$ cat config.mk
export PLATFORM = ihp-sg13g2
export DESIGN_NAME = trig_readout_scheduler_flat
export DESIGN_NICKNAME = d
export VERILOG_FILES = /design/src/rtl/trig_readout_scheduler_if.sv /design/src/rtl/trig_readout_scheduler.sv /design/src/flat_wrapper.sv
export SDC_FILE = /design/constraint.sdc
export NUM_CORES = 1
export LEC_CHECK = 0
export ABC_AREA = 1
export BUFFER_PORTS_ARGS = -buffer_cell sg13g2_buf_2
export CORE_ASPECT_RATIO = 0.9
export CORE_MARGIN = 24
export CORE_UTILIZATION = 30
export CTS_CLUSTER_SIZE = 5
export DETAILED_ROUTE_END_ITERATION = 8
export PLACE_DENSITY = 0.51
export SLEW_MARGIN = 10
export SYNTH_ARGS = -nofsm -noshare
export SYNTH_HDL_FRONTEND = slang
export SYNTH_SLANG_ARGS = --single-unit
$ cat constraint.sdc
create_clock -name aclk_i -period 1.8 [get_ports aclk_i]
set_input_delay 0.18 -clock aclk_i [delete_from_list [all_inputs] [get_ports aclk_i]]
set_output_delay 0.18 -clock aclk_i [all_outputs]
set_load 0.05 [all_outputs]
$ cat src/rtl/trig_readout_scheduler_if.sv
// Trigger-side and readout-side signal bundle for trig_readout_scheduler.
//
// Handshake semantics (readout side): a transfer happens on every rising aclk
// edge where m_valid_o and m_ready_i are both high. While m_valid_o is high
// and m_ready_i is low, m_trig_time_o and m_event_no_o are held stable and
// m_valid_o stays high. trig_valid_i is a one-cycle strobe with no
// backpressure: a trigger not accepted in its cycle is lost (and counted).
interface trig_readout_scheduler_if #(
   parameter int TIMEBITS = 16
);
   logic [TIMEBITS-1:0] trig_time_i;
   logic                trig_valid_i;
   logic [TIMEBITS-1:0] m_trig_time_o;
   logic [15:0]         m_event_no_o;
   logic                m_valid_o;
   logic                m_ready_i;

   // The scheduler: consumes triggers, produces readout requests.
   modport slave (
      input  trig_time_i, trig_valid_i, m_ready_i,
      output m_trig_time_o, m_event_no_o, m_valid_o
   );

   // The environment: produces triggers, consumes readout requests.
   modport master (
      output trig_time_i, trig_valid_i, m_ready_i,
      input  m_trig_time_o, m_event_no_o, m_valid_o
   );
endinterface

$ cat src/rtl/trig_readout_scheduler.sv
// Trigger readout scheduler (aclk domain).
// Accepts triggers while a run is active, enforcing a minimum spacing between
// accepted triggers and a free event-buffer credit per trigger, tags each one
// with an event number and hands it to the URAM address path over valid/ready.
// Refused triggers during a run are counted; buffers return credits via
// buf_done_i.
// Optional: define TRIG_SCHED_DEADTIME_EN to add deadtime_o, a saturating count
// of RUN cycles spent credit-starved or in holdoff.
module trig_readout_scheduler #(
   parameter int NBUF     = 4,
   parameter int HOLDOFF  = 32,
   parameter int TIMEBITS = 16,
   parameter int CNTBITS  = 16
) (
   input  logic                        aclk_i,
   input  logic                        aclk_rst_i,
   input  logic                        run_rst_i,
   input  logic                        run_stop_i,
   trig_readout_scheduler_if.slave     bus,
   input  logic                        buf_done_i,
   output logic [$clog2(NBUF+1)-1:0]   credits_o,
   output logic [CNTBITS-1:0]          drop_count_o,
   output logic                        running_o,
   output logic                        stopped_o,
   output logic                        err_o,
   output logic [1:0]                  state_o
`ifdef TRIG_SCHED_DEADTIME_EN
   ,
   output logic [31:0]                 deadtime_o
`endif
);

   localparam int CW = $clog2(NBUF + 1);
   localparam int HW = (HOLDOFF > 1) ? $clog2(HOLDOFF) : 1;
   localparam logic [CW-1:0] NBUF_C    = CW'(NBUF);
   localparam logic [HW-1:0] HOLD_LOAD = HW'(HOLDOFF - 1);

   typedef enum logic [1:0] {
      S_IDLE  = 2'd0,
      S_RUN   = 2'd1,
      S_DRAIN = 2'd2
   } state_t;

   state_t              state;
   logic [CW-1:0]       credits;
   logic [HW-1:0]       holdoff;
   logic [15:0]         event_no;
   logic [TIMEBITS-1:0] time_q;
   logic [15:0]         event_q;
   logic                valid_q;

   logic                out_free;
   logic                accept;
   logic                drop;
   logic                run_clr;
   logic [15:0]         event_cur;

   assign state_o           = state;
   assign credits_o         = credits;
   assign bus.m_trig_time_o = time_q;
   assign bus.m_event_no_o  = event_q;
   assign bus.m_valid_o     = valid_q;

   // The output register can take a new request when empty or being drained.
   assign out_free = !valid_q || bus.m_ready_i;

   // A stop in the same cycle as a trigger always refuses it.
   assign accept = bus.trig_valid_i && (state == S_RUN) && !run_stop_i &&
                   (credits != '0) && (holdoff == '0) && out_free;

   assign drop = bus.trig_valid_i && (state == S_RUN) && !accept;

   // Run-start clears counters; a simultaneous stop wins and suppresses it.
   assign run_clr = run_rst_i &&
                    ((state == S_IDLE) || ((state == S_RUN) && !run_stop_i));

   // A trigger accepted together with a run restart is the first of the new run.
   assign event_cur = run_clr ? 16'd0 : event_no;

   // Run-state machine with registered status flags.
   always_ff @(posedge aclk_i) begin
      if (aclk_rst_i) begin
         state     <= S_IDLE;
         running_o <= 1'b0;
         stopped_o <= 1'b1;
      end else begin
         case (state)
            S_IDLE: begin
               if (run_rst_i) begin
                  state     <= S_RUN;
                  running_o <= 1'b1;
                  stopped_o <= 1'b0;
               end
            end
            S_RUN: begin
               if (run_stop_i) begin
                  state     <= S_DRAIN;
                  running_o <= 1'b0;
               end
            end
            S_DRAIN: begin
               if (!valid_q && (credits == NBUF_C)) begin
                  state     <= S_IDLE;
                  stopped_o <= 1'b1;
               end
            end
            default: begin
               state     <= S_IDLE;
               running_o <= 1'b0;
               stopped_o <= 1'b1;
            end
         endcase
      end
   end

   // Readout request register: load on accept, hold until handshake.
   always_ff @(posedge aclk_i) begin
      if (aclk_rst_i) begin
         valid_q <= 1'b0;
         time_q  <= '0;
         event_q <= '0;
      end else if (accept) begin
         valid_q <= 1'b1;
         time_q  <= bus.trig_time_i;
         event_q <= event_cur;
      end else if (bus.m_ready_i) begin
         valid_q <= 1'b0;
      end
   end

   // Event numbering and saturating drop counter for the current run.
   always_ff @(posedge aclk_i) begin
      if (aclk_rst_i) begin
         event_no     <= '0;
         drop_count_o <= '0;
      end else begin
         if (accept) begin
            event_no <= event_cur + 16'd1;
         end else if (run_clr) begin
            event_no <= 16'd0;
         end

         if (run_clr) begin
            drop_count_o <= {{(CNTBITS-1){1'b0}}, drop};
         end else if (drop && (drop_count_o != {CNTBITS{1'b1}})) begin
            drop_count_o <= drop_count_o + CNTBITS'(1);
         end
      end
   end

   // Trigger spacing: loaded on accept, counts down to zero.
   always_ff @(posedge aclk_i) begin
      if (aclk_rst_i) begin
         holdoff <= '0;
      end else if ((state == S_IDLE) && run_rst_i) begin
         holdoff <= '0;
      end else if (accept) begin
         holdoff <= HOLD_LOAD;
      end else if (holdoff != '0) begin
         holdoff <= holdoff - HW'(1);
      end
   end

   // Buffer credits and sticky overflow error (release with all buffers free).
   always_ff @(posedge aclk_i) begin
      if (aclk_rst_i) begin
         credits <= NBUF_C;
         err_o   <= 1'b0;
      end else if (accept && !buf_done_i) begin
         credits <= credits - CW'(1);
      end else if (buf_done_i && !accept) begin
         if (credits == NBUF_C) begin
            err_o <= 1'b1;
         end else begin
            credits <= credits + CW'(1);
         end
      end
   end

`ifdef TRIG_SCHED_DEADTIME_EN
   // Deadtime: RUN cycles where no trigger could be taken for lack of credit or spacing.
   always_ff @(posedge aclk_i) begin
      if (aclk_rst_i) begin
         deadtime_o <= '0;
      end else if (run_clr) begin
         deadtime_o <= '0;
      end else if ((state == S_RUN) && ((credits == '0) || (holdoff != '0)) &&
                   (deadtime_o != 32'hFFFF_FFFF)) begin
         deadtime_o <= deadtime_o + 32'd1;
      end
   end
`endif

endmodule

$ cat src/flat_wrapper.sv
// flat-port wrapper written by rule: the top's interface ports become plain ports
module trig_readout_scheduler_flat 
#(
   parameter int NBUF     = 4,
   parameter int HOLDOFF  = 32,
   parameter int TIMEBITS = 16,
   parameter int CNTBITS  = 16
)
  (aclk_i, aclk_rst_i, run_rst_i, run_stop_i, buf_done_i, credits_o, drop_count_o, running_o, stopped_o, err_o, state_o, bus_trig_time_i, bus_trig_valid_i, bus_m_ready_i, bus_m_trig_time_o, bus_m_event_no_o, bus_m_valid_o);
  trig_readout_scheduler_if #(.TIMEBITS(TIMEBITS)) bus_i ();
  input  logic aclk_i;
  input  logic aclk_rst_i;
  input  logic run_rst_i;
  input  logic run_stop_i;
  input  logic buf_done_i;
  output logic [$clog2(NBUF+1)-1:0] credits_o;
  output logic [CNTBITS-1:0] drop_count_o;
  output logic running_o;
  output logic stopped_o;
  output logic err_o;
  output logic [1:0] state_o;
  input wire logic [$bits(bus_i.trig_time_i)-1:0] bus_trig_time_i;
  input wire logic [$bits(bus_i.trig_valid_i)-1:0] bus_trig_valid_i;
  input wire logic [$bits(bus_i.m_ready_i)-1:0] bus_m_ready_i;
  output wire logic [$bits(bus_i.m_trig_time_o)-1:0] bus_m_trig_time_o;
  output wire logic [$bits(bus_i.m_event_no_o)-1:0] bus_m_event_no_o;
  output wire logic [$bits(bus_i.m_valid_o)-1:0] bus_m_valid_o;
  assign bus_i.trig_time_i = bus_trig_time_i;
  assign bus_i.trig_valid_i = bus_trig_valid_i;
  assign bus_i.m_ready_i = bus_m_ready_i;
  assign bus_m_trig_time_o = bus_i.m_trig_time_o;
  assign bus_m_event_no_o = bus_i.m_event_no_o;
  assign bus_m_valid_o = bus_i.m_valid_o;
  trig_readout_scheduler #(.NBUF(NBUF), .HOLDOFF(HOLDOFF), .TIMEBITS(TIMEBITS), .CNTBITS(CNTBITS)) u_core (.aclk_i(aclk_i), .aclk_rst_i(aclk_rst_i), .run_rst_i(run_rst_i), .run_stop_i(run_stop_i), .bus(bus_i), .buf_done_i(buf_done_i), .credits_o(credits_o), .drop_count_o(drop_count_o), .running_o(running_o), .stopped_o(stopped_o), .err_o(err_o), .state_o(state_o));
endmodule
# Word level (Yosys, flattened, before mapping)
# Cells that the tools add are included.
# totals
mem_bits_ro	0
mem_count	0
latch_bits	0
mem_bits_rw	0
register_bits	78
output_inout_bits	57
word_cells	83
# op_classes
order_cmp	0
n_addsub	5
shifts	0
n_eq_ne	8
reduce_logical	34
bitwise_logic	3
mul	0
n_mux	21
div_mod_pow	0
# ops
op	count
$add 16x1->16 const B	2
$mux 16	2
$ne 16x16->1 const B	1
$logic_and 1x1->1	13
$reduce_and 3->1	4
$mux 5	2
$mux 3	3
$mux 1	8
$reduce_bool 2->1	4
$mux 2	3
$ne 2x2->1 const B	3
$pmux 1 s3	2
$pmux 2 s3	1
$logic_not 5->1	1
$reduce_bool 5->1	1
$sub 5x1->5 const B	1
$logic_not 1->1	4
$reduce_or 2->1	2
$add 3x1->3 const B	1
$eq 3x3->1 const B	1
$not 1->1	3
$reduce_bool 3->1	1
$sub 3x1->3 const B	1
$eq 2x1->1 const B	1
other kinds (5)	6

# Longest topological paths before layout
# logic_depth
word_depth	11
depth_mapped	13

# Worst setup path before layout
# No wires, ideal clock.
# synth_timing
path_kind	reg-to-reg
start	register u_core.state[0], in the netlist u_core.state_o[0]
end	register u_core.event_no[15]
period_less_slack_ns	1.817
n_path_buf	0
arrival_time_ns	1.696
path_slack_ns	-0.017
required_time_ns	1.679
path_stages_with_launch	13
cell_sequence	dfrbpq_1 > inv_2 > nor3_2 > nand3_1 > nor2_2 > nand4_1 > nor3_2 > nand4_1 > nor3_1 > nand4_1 > nand2_1 > nand2_1 > nor2b_1
# synth_between
elab_chain_cells	7
# synth_lines
element	line_no	rtl
from (decl)	trig_readout_scheduler.sv:44	state_t state;
from (signal assigned)	trig_readout_scheduler.sv:83	state <= S_IDLE;
from (signal assigned)	trig_readout_scheduler.sv:90	state <= S_RUN;
from (signal assigned)	trig_readout_scheduler.sv:97	state <= S_DRAIN;
$eq 2x1->1	trig_readout_scheduler.sv:68, trig_readout_scheduler.sv:75	
$logic_and 1x1->1 (on tied branches)	trig_readout_scheduler.sv:75, trig_readout_scheduler.sv:68	
$logic_or 1x1->1 or $logic_and 1x1->1 (tied branches)	trig_readout_scheduler.sv:75, trig_readout_scheduler.sv:68	
$logic_and 1x1->1 (on tied branches)	trig_readout_scheduler.sv:74, trig_readout_scheduler.sv:68	
$mux 16 or $logic_and 1x1->1 (tied branches)	trig_readout_scheduler.sv:78, trig_readout_scheduler.sv:69	
$add 16x1->16 or $logic_and 1x1->1 (tied branches)	trig_readout_scheduler.sv:138, trig_readout_scheduler.sv:69	
$mux 16 (*)	trig_readout_scheduler.sv:137	if (accept) begin
to (signal assigned)	trig_readout_scheduler.sv:138	event_no <= event_cur + 16'd1;
to (decl)	trig_readout_scheduler.sv:47	logic [15:0] event_no;
# Every way passes the cells marked *; elsewhere a longest branch is shown, timed or not.
# A chain may end at the register's enable or synchronous reset.

# Worst setup path in the final report
# layout_timing
start	register u_core.holdoff[0]
end	register u_core.event_no[15]
# layout_between
elab_chain_cells	4
# layout_lines
element	line_no	rtl
from (decl)	trig_readout_scheduler.sv:46	logic [HW-1:0] holdoff;
from (signal assigned)	trig_readout_scheduler.sv:160	holdoff <= holdoff - HW'(1);
$logic_not 5->1	trig_readout_scheduler.sv:69	(credits != '0) && (holdoff == '0) && out_free;
$logic_and 1x1->1 (2 in a row)	trig_readout_scheduler.sv:69	
$mux 16	trig_readout_scheduler.sv:137	
# No other way between the ends.

==> out/results.tsv <==
stage	metric	value	unit
placement	number of port buffers	79	
sta	final hold vios	0	
floorplan	Tapcell Cnt	0	
routing	drt first pass iters	4	
finish	Syn-to-layout area delta	36.0	%
floorplan	I/O pin count	80	
clock_network	root buf cell	buf_8	
run_status	status	complete, but fails checks	
floorplan	Starting Density	30.9	%
global_routing	Total Routing Usage GR	4.76	%
run	Max Cap Viol	0	
finish	Util after Layout	42.0	%
synth	Synth area leader	dfrbpq_1	
finish	fin nets	638	
clock_network	CTS Hold Buffers Added	0	
sta	Slew Viols, Final	0	
critical_path	critical path's largest stage delay	180	ps
global_routing	largest net degree at the start of global routing	17	
clock_network	Max clock buf depth	2	
critical_path	Max FO, Critical Path	3	
finish	fraction of layout cells with a size suffix above 1	17.9	%
sta	hold_ws	52.0	ps
critical_path	critical-path cell list	nor2_1 -> nand4_1 -> nor2_2 -> nand4_1 -> nor3_2 -> nand4_1 -> buf_1 -> nor3_2 -> nand4_1 -> nand2_1 -> nand2_1 -> nor2b_1	
sta	Tcrit/Tclk final	91.2	%
placement	GP Congestion	0.511	
sta	setup violators final	0	
clock_network	CTS H-Tree Depth	4	
sta	max-fanout violation count	1	
clock_network	CTS tree	built	
synth	syn avg cell area	15.8	um^2
critical_path	crit end category	flop	
sta	RSZ-0062 raised after global routing	true	
routing	WL final	13200	um
sta	Least-Margin Pin Slew	302	ps
critical_path	Critical Path Slowest Stage Cell	dfrbpq_1	
sta	Worst Clk Skew	7.17	ps
routing	Iteration-0 DRC Markers	112	
synth	post-synth top area share	58.5	%
critical_path	Buf+Inv Stages, Crit Path	1	
placement	hpwl dp	10500	um
global_routing	gr ovfl total	0	
synth	synthesized instance count	414	
synth	Netlist cell types	26	
critical_path	crit-path leading delay family	simple AND/OR/NAND/NOR gates	
synth	Most used DFF post-synth	dfrbpq_1	
placement	placed cell area	7980	um^2
run_status	failing checks	fanout limit	
floorplan	Die Y	188	um
routing	WL per Instance	21.0	um
clock_network	clk sinks	78	
routing	Post-DRT Antenna Nets	0	
sta	fmax	609	MHz
power_and_ir_drop	Leak	0.801	uW
floorplan	core region area	21200	um^2
clock_network	CTS Buf Count	17	
clock_network	Worst-path clk slew	30	ps
floorplan	die width	204	um
critical_path	Critical Path RT	1970	ps
critical_path	WP data arrival	1820	ps
power_and_ir_drop	peak supply drop	11.4	mV
critical_path	cell mode on critical path	nand4_1	
synth	top-count cell post-synth	dfrbpq_1	
global_routing	vias in the first global route	3329	
hold_path	Hold Path Class	in -> reg	
critical_path	Setup crit start kind	flop	
finish	Post-Layout Inst Area	8890	um^2
synth	synthesized flop and latch total	78	
synth	synthesized cell area	6540	um^2
floorplan	DIE AREA	38300	um^2
synth	Ys Warns	1	
synth	register area share after synthesis	58.5	%
global_routing	initial antenna violation count	0	
synth	Post-synth top cells	dfrbpq_1 (78), inv_1 (67), a21oi_1 (58)	
sta	Final min period	1640	ps
routing	residual DRC count	0	
finish	fillcell total	1364	
power_and_ir_drop	pwr/cell area	578	nW/um^2
sta	relative max-transition margin	87.9	%
global_routing	first-pass GRT wire length	20700	um
routing	drt via density	4.97	
floorplan	site row count	36	
clock_network	Clk Latency, worst-skew pair	290	ps
critical_path	WS Path Type	reg -> reg	
routing	via count	3118	
finish	Ant. Diodes	0	
synth	top post-synthesis cells by area	dfrbpq_1 (58%), a21oi_1 (8.0%), nor2_1 (5.8%)	
==> what timing repair did <==
item	4_1_cts	5_1_grt
setup buffers	0	3
endpoints found under the setup margin	0	18
hold endpoints to repair	0	0
gates resized for setup	0	9
==> stage by stage <==
stage	setup WS (ps)	std cells	TNS, ps	power, uW
floorplan	15.4	491	0	2990
global placement	144	593	0	3160
detailed placement	69.2	593	0	3170
CTS	71.8	624	0	5190
global route	-17.6	627	-17.6	5330
finish	159	627	0	5140
==> layout by cell type, fill, tap and decap left out, types with 2 or more instances in the layout <==
| cell | Yosys | layout |
|---|---|---|
| buf_1 | 15 | 51 |
| nor3_2 | 3 | 4 |
| nor2_1 | 52 | 52 |
| dfrbpq_1 | 78 | 76 |
| a21oi_1 | 58 | 58 |
| buf_16 | 0 | 16 |
| xnor2_1 | 2 | 2 |
| nor3_1 | 27 | 26 |
| a21o_1 | 3 | 3 |
| tiehi | 1 | 78 |
| dfrbpq_2 | 0 | 2 |
| nand4_1 | 4 | 4 |
| o21ai_1 | 38 | 38 |
| buf_2 | 1 | 82 |
| nor2_2 | 2 | 2 |
| nand3_1 | 13 | 13 |
| a22oi_1 | 2 | 2 |
| nand2_2 | 0 | 3 |
| nor2b_1 | 8 | 8 |
| nand2_1 | 28 | 25 |
| inv_1 | 67 | 69 |
| and2_1 | 2 | 2 |
| nand3b_1 | 3 | 3 |
==> kinds of logic (layout without fill, tap and decap cells) <==
| logic type | Yosys count | after routing | share of synthesized area [%] |
|---|---|---|---|
| buffers and inverters | 84 | 220 | 7.49 |
| flip-flops | 78 | 78 | 58.5 |
| AO/OA/AOI/OAI | 102 | 102 | 14.5 |
| other | 1 | 78 | 0.111 |
| XOR/XNOR | 3 | 3 | 0.666 |
| AND/OR/NAND/NOR | 146 | 146 | 18.8 |
==> final timing paths <==
check / from / endpoint / slack (ps) / cells after the start
setup / recovery: u_core.holdoff[0] / u_core.event_no[15] / 160 / 12
hold / removal: bus_trig_time_i[5] / u_core.bus.m_trig_time_o[5] / 50 / 3
setup reg to reg: u_core.holdoff[0] / u_core.event_no[15] / 160 / 12
hold reg to reg: u_core.err_o / u_core.err_o / 280 / 2
==> layer usage <==
metal	global-route usage [%]	wire length (um)	up-vias
Metal1	-	-	1751
Metal2	11.1	6970	1338
Metal3	8.19	6050	29
Metal4	0	151	0
Metal5	0	0	-
==> flip-flops by register name, summed over array words and instances (netlist names) <==
| name | count |
|---|---|
| u_core.bus.m_event_no_o | 16 |
| u_core.bus.m_trig_time_o | 16 |
| u_core.bus.m_valid_o | 1 |
| u_core.credits_o | 3 |
| u_core.drop_count_o | 16 |
| u_core.err_o | 1 |
| u_core.event_no | 16 |
| u_core.holdoff | 5 |
| u_core.running_o | 1 |
| u_core.state_o | 2 |
| u_core.stopped_o | 1 |
==> worst min-delay path, cell delays in order <==
cell and delay (ps):
buf_2 60, inv_1 30, a21oi_1 40
==> area by class of cell <==
class	instances	area [um^2]	area share (%)
inverter	68	376	4.23
multi-input combinational	251	2250	25.3
timing repair buffer	121	1030	11.6
clock inverter	2	10.9	0.122
tie	78	566	6.37
sequential	78	3820	43.0
clock buffer	29	836	9.41
==> report_power, final <==
group          total, uW  switching (uW)  internal [uW]
Combinational        577             402            176
Sequential          2570            46.3           2520
Clock               1990             585           1410
(Power assumes the default switching activity.)
